**src/rtl/packet_receiver.sv**
```systemverilog
// Packet receiver: parses src/dest/size/data/crc bytes into one fifo slot, commits the slot with winc on the crc byte.
// Latency: each accepted byte appears on waddr_in/wdata one clock later. Backpressure: none; wfull is checked on the first byte only.
module packet_receiver #(
  parameter int UWIDTH    = 8,
  parameter int PTR_IN_SZ = 4,
  parameter int MAX_DSZ   = 12,
  parameter int TIMEOUT   = 16,
  parameter int CRC_CHECK = 0
) (
  input  logic                 clk,
  input  logic                 rst,
  input  logic                 packet_valid,
  input  logic [UWIDTH-1:0]    packet_in,
  input  logic                 wfull,
  output logic                 winc,
  output logic [PTR_IN_SZ-1:0] waddr_in,
  output logic [UWIDTH-1:0]    wdata,
  output logic                 busy,
  output logic                 pkt_done,
  output logic                 pkt_err,
  output logic [1:0]           err_code
);

  typedef enum logic [2:0] {IDLE, SRC, SIZE, DATA, CRC, DROP_HDR, DROP} state_t;

  localparam logic [UWIDTH-1:0] MAX_SZ  = UWIDTH'(MAX_DSZ);
  localparam logic [UWIDTH:0]   REM_ONE = (UWIDTH+1)'(1);
  localparam logic [15:0]       TO_LAST = 16'((TIMEOUT > 0) ? TIMEOUT - 1 : 0);

  state_t            state;
  logic [UWIDTH:0]   remaining;   // one bit wider: a dropped packet may need size+1 bytes
  logic              hdr_cnt;
  logic [UWIDTH-1:0] crc_acc;
  logic [15:0]       idle_cnt;
  logic              timeout_hit;

  assign busy        = (state != IDLE);
  assign timeout_hit = (TIMEOUT != 0) && !packet_valid && (state != IDLE) && (idle_cnt == TO_LAST);

  always_ff @(posedge clk) begin
    if (rst) begin
      state     <= IDLE;
      remaining <= '0;
      hdr_cnt   <= 1'b0;
      crc_acc   <= '0;
      idle_cnt  <= '0;
      winc      <= 1'b0;
      waddr_in  <= '0;
      wdata     <= '0;
      pkt_done  <= 1'b0;
      pkt_err   <= 1'b0;
      err_code  <= 2'd0;
    end else begin
      winc     <= 1'b0;
      pkt_done <= 1'b0;
      pkt_err  <= 1'b0;
      if (packet_valid)
        idle_cnt <= '0;
      else if (state != IDLE)
        idle_cnt <= idle_cnt + 1'b1;

      if (timeout_hit) begin
        state    <= IDLE;
        pkt_err  <= 1'b1;
        err_code <= 2'd3;
        crc_acc  <= '0;
        idle_cnt <= '0;
      end else if (packet_valid) begin
        case (state)
          IDLE: begin
            waddr_in <= '0;
            wdata    <= packet_in;
            crc_acc  <= packet_in;
            if (wfull) begin
              state    <= DROP_HDR;
              hdr_cnt  <= 1'b0;
              err_code <= 2'd1;
            end else begin
              state <= SRC;
            end
          end
          SRC: begin
            waddr_in <= waddr_in + 1'b1;
            wdata    <= packet_in;
            crc_acc  <= crc_acc ^ packet_in;
            state    <= SIZE;
          end
          SIZE: begin
            waddr_in <= waddr_in + 1'b1;
            wdata    <= packet_in;
            crc_acc  <= crc_acc ^ packet_in;
            if (packet_in > MAX_SZ) begin
              state     <= DROP;
              remaining <= {1'b0, packet_in} + REM_ONE;
              err_code  <= 2'd2;
            end else if (packet_in == '0) begin
              state <= CRC;
            end else begin
              state     <= DATA;
              remaining <= {1'b0, packet_in};
            end
          end
          DATA: begin
            waddr_in  <= waddr_in + 1'b1;
            wdata     <= packet_in;
            crc_acc   <= crc_acc ^ packet_in;
            remaining <= remaining - 1'b1;
            if (remaining == REM_ONE)
              state <= CRC;
          end
          CRC: begin
            waddr_in <= waddr_in + 1'b1;
            wdata    <= packet_in;
            crc_acc  <= '0;
            state    <= IDLE;
            if ((CRC_CHECK != 0) && (packet_in != crc_acc)) begin
              pkt_err  <= 1'b1;
              err_code <= 2'd3;
            end else begin
              winc     <= 1'b1;
              pkt_done <= 1'b1;
            end
          end
          DROP_HDR: begin
            if (hdr_cnt) begin
              remaining <= {1'b0, packet_in} + REM_ONE;
              state     <= DROP;
            end else begin
              hdr_cnt <= 1'b1;
            end
          end
          DROP: begin
            remaining <= remaining - 1'b1;
            if (remaining == REM_ONE) begin
              pkt_err <= 1'b1;
              crc_acc <= '0;
              state   <= IDLE;
            end
          end
          default: state <= IDLE;
        endcase
      end
    end
  end

endmodule

```
**config.mk**
```make
export PLATFORM = ihp-sg13g2
export DESIGN_NAME = packet_receiver
export DESIGN_NICKNAME = d
export VERILOG_FILES = /design/src/rtl/packet_receiver.sv
export SDC_FILE = /design/constraint.sdc
export NUM_CORES = 1
export LEC_CHECK = 0
export BUFFER_PORTS_ARGS = -buffer_cell sg13g2_buf_2
export CORE_MARGIN = 30
export CORE_UTILIZATION = 31
export CTS_BUF_LIST = sg13g2_buf_16
export CTS_CLUSTER_DIAMETER = 80
export DETAILED_ROUTE_END_ITERATION = 7
export PLACE_DENSITY = 0.54
export SKIP_LAST_GASP = 1
export SLEW_MARGIN = 20
export SYNTH_ARGS = -nofsm -noshare
export SYNTH_HDL_FRONTEND = slang
export SYNTH_SLANG_ARGS = --single-unit
```
**constraint.sdc**
```tcl
create_clock -name clk -period 3.13 [get_ports clk]
set_clock_uncertainty 0.05 [all_clocks]
set_input_delay 0.1565 -clock clk [delete_from_list [all_inputs] [get_ports clk]]
set_output_delay 0.1565 -clock clk [all_outputs]
set_load 0.005 [all_outputs]
```
==> impl_metrics.env, run 1 <==
export IMPL_outcome="finished, final reports clean"
export IMPL_drt_pre_antenna_iters=4
export IMPL_endpoint_kind="flop"
export IMPL_fillers=968
export IMPL_rsz0062_at_grt="no"
export IMPL_track_usage_pct=3.77
export IMPL_worst_slew_pin_slew_ns=0.400
export IMPL_vias=2288
export IMPL_seqPwrFrac_pct=51.0
export IMPL_n_antenna_cell=0
export IMPL_routed_via_density=5.78
export IMPL_synth_seq_cells=45
export IMPL_grt_pass1_wl_um=14700
export IMPL_grt_pass1_vias=2396
export IMPL_synth_top_area_cell="dfrbpq_1"
export IMPL_min_from="packet_in[6]"
export IMPL_cts_hold_fix_buffers=0
export IMPL_synthToLayoutAreaGrowth_pct=20.3
export IMPL_required_ns=3.10
export IMPL_coreArea_um2=15000
export IMPL_globalplace_congestion=0.475
export IMPL_ir_drop_mv=2.15
export IMPL_synth_commonest_cells="45 x dfrbpq_1, 35 x nand2_1, 29 x nor2_1, 26 x a21oi_1, 19 x o21ai_1"
export IMPL_power_density_nw_per_um2=286
export IMPL_arrival_ns=1.55
export IMPL_synth_area_leaders="dfrbpq_1 46%, nand2_1 5.3%, a21oi_1 4.9%"
export IMPL_synth_comb_area_leader="simple AND/OR/NAND/NOR gates"
export IMPL_synthSimpleGateAreaFrac_pct=28.5
export IMPL_synth_yosys_seq_area_share_pct=45.9
export IMPL_clock_fmax_mhz=634
export IMPL_synth_avg_cell_area_um2=15.6
export IMPL_drive_above_1_share_pct=10.6
export IMPL_hold_ws_ns=0.165
export IMPL_switchingPower_uw=326
export IMPL_power_leakage_uw=0.598
export IMPL_dp_hpwl_um=7140
export IMPL_fp_row_count=32
export IMPL_maxCapViolCount=0
export IMPL_avgRoutedWirePerCell_um=23.2
export IMPL_critPathLaunchType="flop"
export IMPL_cts_tree="done"
export IMPL_rr_endpoint="remaining[3]$_SDFFE_PP0P_"
export IMPL_synth_cell_types=33
export IMPL_ys_flop_type="dfrbpq_1"
export IMPL_hold_path_end="wdata[6]$_SDFFE_PP0P_"
export IMPL_dieHeight_um=184
export IMPL_dieArea_um2=34000
export IMPL_htreeDepth=3
export IMPL_antenna_left=0
export IMPL_ctsLongestPathBuffers=2
export IMPL_yosysMostFrequentCell="dfrbpq_1"
export IMPL_numPortBuffers=29
export IMPL_insertion_delay_ns=0.16
export IMPL_worstSetupPathType="flop to flop"
export IMPL_period_needed_ns=1.58
export IMPL_worstRegToRegCells=7
export IMPL_yosys_mux_area_fraction_pct=0.756
export IMPL_cts_root_buf="buf_16"
export IMPL_post_route_drc_count=0
export IMPL_post_synth_xor_area_fraction_pct=7.56
export IMPL_tns_ns=0
export IMPL_setup_viol=0
export IMPL_utilization_pct=38.6
export IMPL_drtIter0Drc=46
export IMPL_cts_setup_buffers=0
export IMPL_placed_area_um2=5350
export IMPL_grt_max_degree=9
export IMPL_postSynthCellCount=308
export IMPL_yosysWarnings=1
export IMPL_hold_depth=3
export IMPL_cts_sinks=45
export IMPL_yosysTopAreaCellShare_pct=45.9
export IMPL_antenna_found_initial=0
export IMPL_stdcell_area_um2=5780
export IMPL_drv_slew=0
export IMPL_crit_fanout=8
export IMPL_fanout_violations=0
export IMPL_intPower_uw=1330
export IMPL_switching_share_pct=19.7
export IMPL_start_util_pct=32.0
export IMPL_path_clk_slew_ns=0.02
export IMPL_totalWireLength_um=9170
export IMPL_die_width_um=184
export IMPL_hp_class="primary input to flop"
export IMPL_rrSetupSlack_ns=1.55
export IMPL_numCtsBuffers=9
export IMPL_fin_nets=407
export IMPL_synth_compound_area_share_pct=12.6
export IMPL_synth_area_um2=4800
export IMPL_taps=0
export IMPL_io_pins=30
export IMPL_combPwrFrac_pct=12.5
export IMPL_cts_resized=0
export IMPL_regToRegStartpoint="state[2]$_SDFFE_PP0P_"
export IMPL_overflow=0
export IMPL_finalCritPeriodShare_pct=50.4
export IMPL_clkPwrFrac_pct=36.6
export IMPL_max_slew_margin_pct=84.0
export IMPL_hold_violations=0
==> power by group through the flow <==
stage | logic [uW] | registers (uW) | clock network (uW)
2_1_floorplan | 155 | 841 | 0
3_3_place_gp | 207 | 847 | 0
3_5_place_dp | 206 | 848 | 0
4_1_cts | 207 | 842 | 619
5_1_grt | 234 | 845 | 639
6_report | 206 | 842 | 604
==> final cells by class <==
| class | instances | area, um^2 | share of cell area, % |
|---|---|---|---|
| sequential | 45 | 2200 | 38.2 |
| clock buffer | 9 | 408 | 7.07 |
| multi-input combinational | 237 | 2370 | 41.1 |
| timing repair buffer | 47 | 394 | 6.82 |
| tie | 45 | 327 | 5.66 |
| clock inverter | 3 | 16.3 | 0.283 |
| inverter | 10 | 54.4 | 0.943 |
==> placed cells by master, fill, tap and decap left out, drive strengths merged <==
| cell type | instances |
|---|---|
| and4 | 1 |
| and3 | 3 |
| mux2 | 2 |
| nand3 | 15 |
| nor2b | 2 |
| buf | 56 |
| tiehi | 45 |
| nor4 | 7 |
| or2 | 4 |
| inv | 13 |
| dfrbpq | 45 |
| a221oi | 9 |
| nand3b | 2 |
| o21ai | 19 |
| nand2 | 35 |
| xor2 | 15 |
| nand4 | 12 |
| xnor2 | 10 |
| nand2b | 6 |
| a21o | 4 |
| and2 | 12 |
| or4 | 5 |
| a21oi | 27 |
| nor2 | 30 |
| or3 | 5 |
| nor3 | 12 |
==> sequential cells by signal, summed over array words and instances, names as in the netlist <==
name,cells
waddr_in,4
err_code,2
remaining,9
pkt_done,1
hdr_cnt,1
pkt_err,1
state,3
idle_cnt,16
wdata,8
==> how the worst max path moves through the flow <==
stage	startpoint	endpoint	slack [ns]
2_1_floorplan	state[1]$_SDFFE_PP0P_	remaining[3]$_SDFFE_PP0P_	2.00
3_3_place_gp	idle_cnt[0]$_SDFFE_PP0P_	idle_cnt[11]$_SDFFE_PP0P_	1.59
3_5_place_dp	state[2]$_SDFFE_PP0P_	remaining[3]$_SDFFE_PP0P_	1.57
4_1_cts	state[2]$_SDFFE_PP0P_	remaining[3]$_SDFFE_PP0P_	1.55
5_1_grt	state[2]$_SDFFE_PP0P_	remaining[7]$_SDFFE_PP0P_	1.38
6_report	state[2]$_SDFFE_PP0P_	remaining[3]$_SDFFE_PP0P_	1.55
==> through the flow <==
step	setup WS, ns	std cells	total power (uW)
final	1.55	396	1650
after global routing	1.38	396	1720
after CTS	1.55	396	1670
after detailed placement	1.57	384	1050
after global placement	1.59	384	1050
after floorplan	2.00	352	997
==> cells by family after synthesis <==
logic type      count (synthesis)
compound gates                 59
flops                          45
simple gates                  151
buf+inv                        25
xor+xnor                       25
other cells                     1
mux                             2
==> metal layers <==
| metal | track usage (%) | up-vias | share of wire, % | wire length, um |
|---|---|---|---|---|
| Metal1 | - | 1249 | - | - |
| Metal2 | 9.19 | 1020 | 55 | 5070 |
| Metal3 | 6.20 | 17 | 44 | 4040 |
| Metal4 | 0 | 2 | 0.57 | 52 |
| Metal5 | 0 | - | 0.011 | 1 |
==> worst max-delay path: stages, from the launching register on <==
cell and delay, ns:
dfrbpq_1 0.23, buf_1 0.16, nand3b_1 0.18, o21ai_1 0.25
or3_2 0.20, buf_1 0.18, a21oi_2 0.06, a221oi_1 0.13
(Power assumes the default switching activity.)
==> run 2: changes to the inputs <==
- clock period: 3.13 -> 1.5 ns (I/O delays scaled with it)
==> run 2 against run 1 <==
  * Via count grew 2.7%
  * Flip-flop and latch count is the same
  * Global-route usage is essentially flat
  * Die area is the same
  * Combinational power grew 110%
  * Cell count grew 2.0%
==> impl_metrics.env, run 2 (synthesis gave the netlist of run 1 again) <==
export IMPL_outcome="finished, final reports clean"
export IMPL_power_density_nw_per_um2=594
export IMPL_cts_resized=0
export IMPL_crit_family="simple AND/OR/NAND/NOR gates"
export IMPL_largest_reg_flops=16
export IMPL_grt_pass1_vias=2400
export IMPL_overflow=0
export IMPL_htreeDepth=3
export IMPL_cts_tree="done"
export IMPL_antenna_found_initial=0
export IMPL_antenna_left=0
export IMPL_dp_hpwl_um=7280
export IMPL_avgRoutedWirePerCell_um=22.9
export IMPL_regToRegStartpoint="remaining[2]$_SDFFE_PP0P_"
export IMPL_vias=2350
export IMPL_fin_nets=415
export IMPL_hold_depth=2
export IMPL_min_from="rst"
export IMPL_max_slew_margin_pct=86.6
export IMPL_fp_row_count=32
export IMPL_finalCritPeriodShare_pct=87.3
export IMPL_stdcell_area_um2=5840
export IMPL_slowest_delay_ns=0.29
export IMPL_clock_fmax_mhz=764
export IMPL_multi_input_area_um2=2370
export IMPL_crit_top_cell="a21oi_1"
export IMPL_fillers=981
export IMPL_synthToLayoutAreaGrowth_pct=21.6
export IMPL_ctsLongestPathBuffers=2
export IMPL_drtIter0Drc=119
export IMPL_die_width_um=184
export IMPL_routed_via_density=5.82
export IMPL_cts_hold_fix_buffers=0
export IMPL_totalWireLength_um=9260
export IMPL_worstSetupPathType="flop to flop"
export IMPL_mostFrequentLayoutCells="45 x dfrbpq_1, 45 x tiehi, 35 x nand2_1"
export IMPL_fanout_violations=0
export IMPL_cts_setup_buffers=0
export IMPL_hold_violations=0
export IMPL_ff_latch_area_um2=2200
export IMPL_cts_root_buf="buf_16"
export IMPL_utilization_pct=39.0
export IMPL_rr_endpoint="remaining[7]$_SDFFE_PP0P_"
export IMPL_hold_path_end="idle_cnt[2]$_SDFFE_PP0P_"
export IMPL_taps=0
export IMPL_start_util_pct=32.0
export IMPL_globalplace_congestion=0.476
export IMPL_grt_max_degree=9
export IMPL_reg_largest_list="idle_cnt (16), remaining (9), wdata (8)"
export IMPL_critPathLaunchType="flop"
export IMPL_path_clk_slew_ns=0.02
export IMPL_setup_viol=0
export IMPL_insertion_delay_ns=0.17
export IMPL_route_metal3_wl_um=4080
export IMPL_placedCellCount=392
export IMPL_cp_slowest_cell="nor3_1"
export IMPL_io_pins=30
export IMPL_cts_sinks=45
export IMPL_period_needed_ns=1.31
export IMPL_coreArea_um2=15000
export IMPL_fin_cells=404
export IMPL_placed_area_um2=5410
export IMPL_drive_above_1_share_pct=10.9
export IMPL_crit_fanout=5
export IMPL_tns_ns=0
export IMPL_numCtsBuffers=9
export IMPL_hp_class="primary input to flop"
export IMPL_track_usage_pct=3.82
export IMPL_rsz0062_at_grt="no"
export IMPL_power_leakage_uw=0.591
export IMPL_ir_drop_mv=7.05
export IMPL_post_route_drc_count=0
export IMPL_dieArea_um2=34000
export IMPL_worstPathCellList="or4_1 > nor3_1 > a21oi_1 > nand3b_1 > a21oi_1"
export IMPL_cp_num_buf_inv=0
export IMPL_drt_pre_antenna_iters=4
export IMPL_n_antenna_cell=0
export IMPL_dieHeight_um=184
export IMPL_numPortBuffers=29
export IMPL_drv_slew=0
export IMPL_worstRegToRegCells=5
export IMPL_wl_metal2_um=5050
export IMPL_wl_metal4_um=133
export IMPL_largest_register="idle_cnt"
export IMPL_worst_slew_pin_slew_ns=0.336
export IMPL_required_ns=1.49
export IMPL_endpoint_kind="flop"
export IMPL_arrival_ns=1.30
export IMPL_grt_pass1_wl_um=14600
export IMPL_maxCapViolCount=0
export IMPL_rrSetupSlack_ns=0.19
run 2: per-stage QoR:
step                      worst slack [ns]  hold WS (ns)  total power [uW]
after floorplan                      0.371         0.131              2080
final                                0.191        0.0303              3470
after global placement               0.201         0.207              2200
after global routing                0.0584        0.0254              3590
after detailed placement             0.203         0.210              2200
after CTS                            0.192        0.0196              3490
run 2: layer usage:
metal / up-vias / share of wire [%] / track usage [%]
Metal5: - / 0 / 0
Metal4: 0 / 1.4 / 0
Metal3: 33 / 44 / 6.02
Metal2: 1056 / 55 / 9.63
Metal1: 1261 / - / -
run 2: worst reg2reg max path, stage by stage (launching register included):
cell	delay [ns]
dfrbpq_1	0.20
or4_1	0.25
nor3_1	0.29
a21oi_1	0.16
nand3b_1	0.14
a21oi_1	0.08
run 2: how the worst max path moves through the flow:
| stage | startpoint | to | slack (ns) | cells past startpoint |
|---|---|---|---|---|
| floorplan | state[1]$_SDFFE_PP0P_ | remaining[3]$_SDFFE_PP0P_ | 0.37 | 6 |
| finish | remaining[2]$_SDFFE_PP0P_ | remaining[7]$_SDFFE_PP0P_ | 0.19 | 5 |
| CTS | state[0]$_SDFFE_PP0P_ | idle_cnt[13]$_SDFFE_PP0P_ | 0.19 | 6 |
| global placement | state[1]$_SDFFE_PP0P_ | remaining[1]$_SDFFE_PP0P_ | 0.20 | 6 |
| detailed placement | state[0]$_SDFFE_PP0P_ | idle_cnt[13]$_SDFFE_PP0P_ | 0.20 | 6 |
| global route | state[1]$_SDFFE_PP0P_ | remaining[3]$_SDFFE_PP0P_ | 0.06 | 6 |
run 2: area by class of cell:
| cell class | instances | share of cell area, % |
|---|---|---|
| timing repair buffer | 55 | 7.80 |
| multi-input combinational | 237 | 40.6 |
| clock inverter | 3 | 0.280 |
| tie | 45 | 5.60 |
| sequential | 45 | 37.8 |
| inverter | 10 | 0.933 |
| clock buffer | 9 | 6.99 |
run 2: power breakdown:
group	total (uW)	internal, uW	switching, uW
clock network	1270	877	393
logic	435	181	255
registers	1760	1720	44.5
total	3470	2770	692
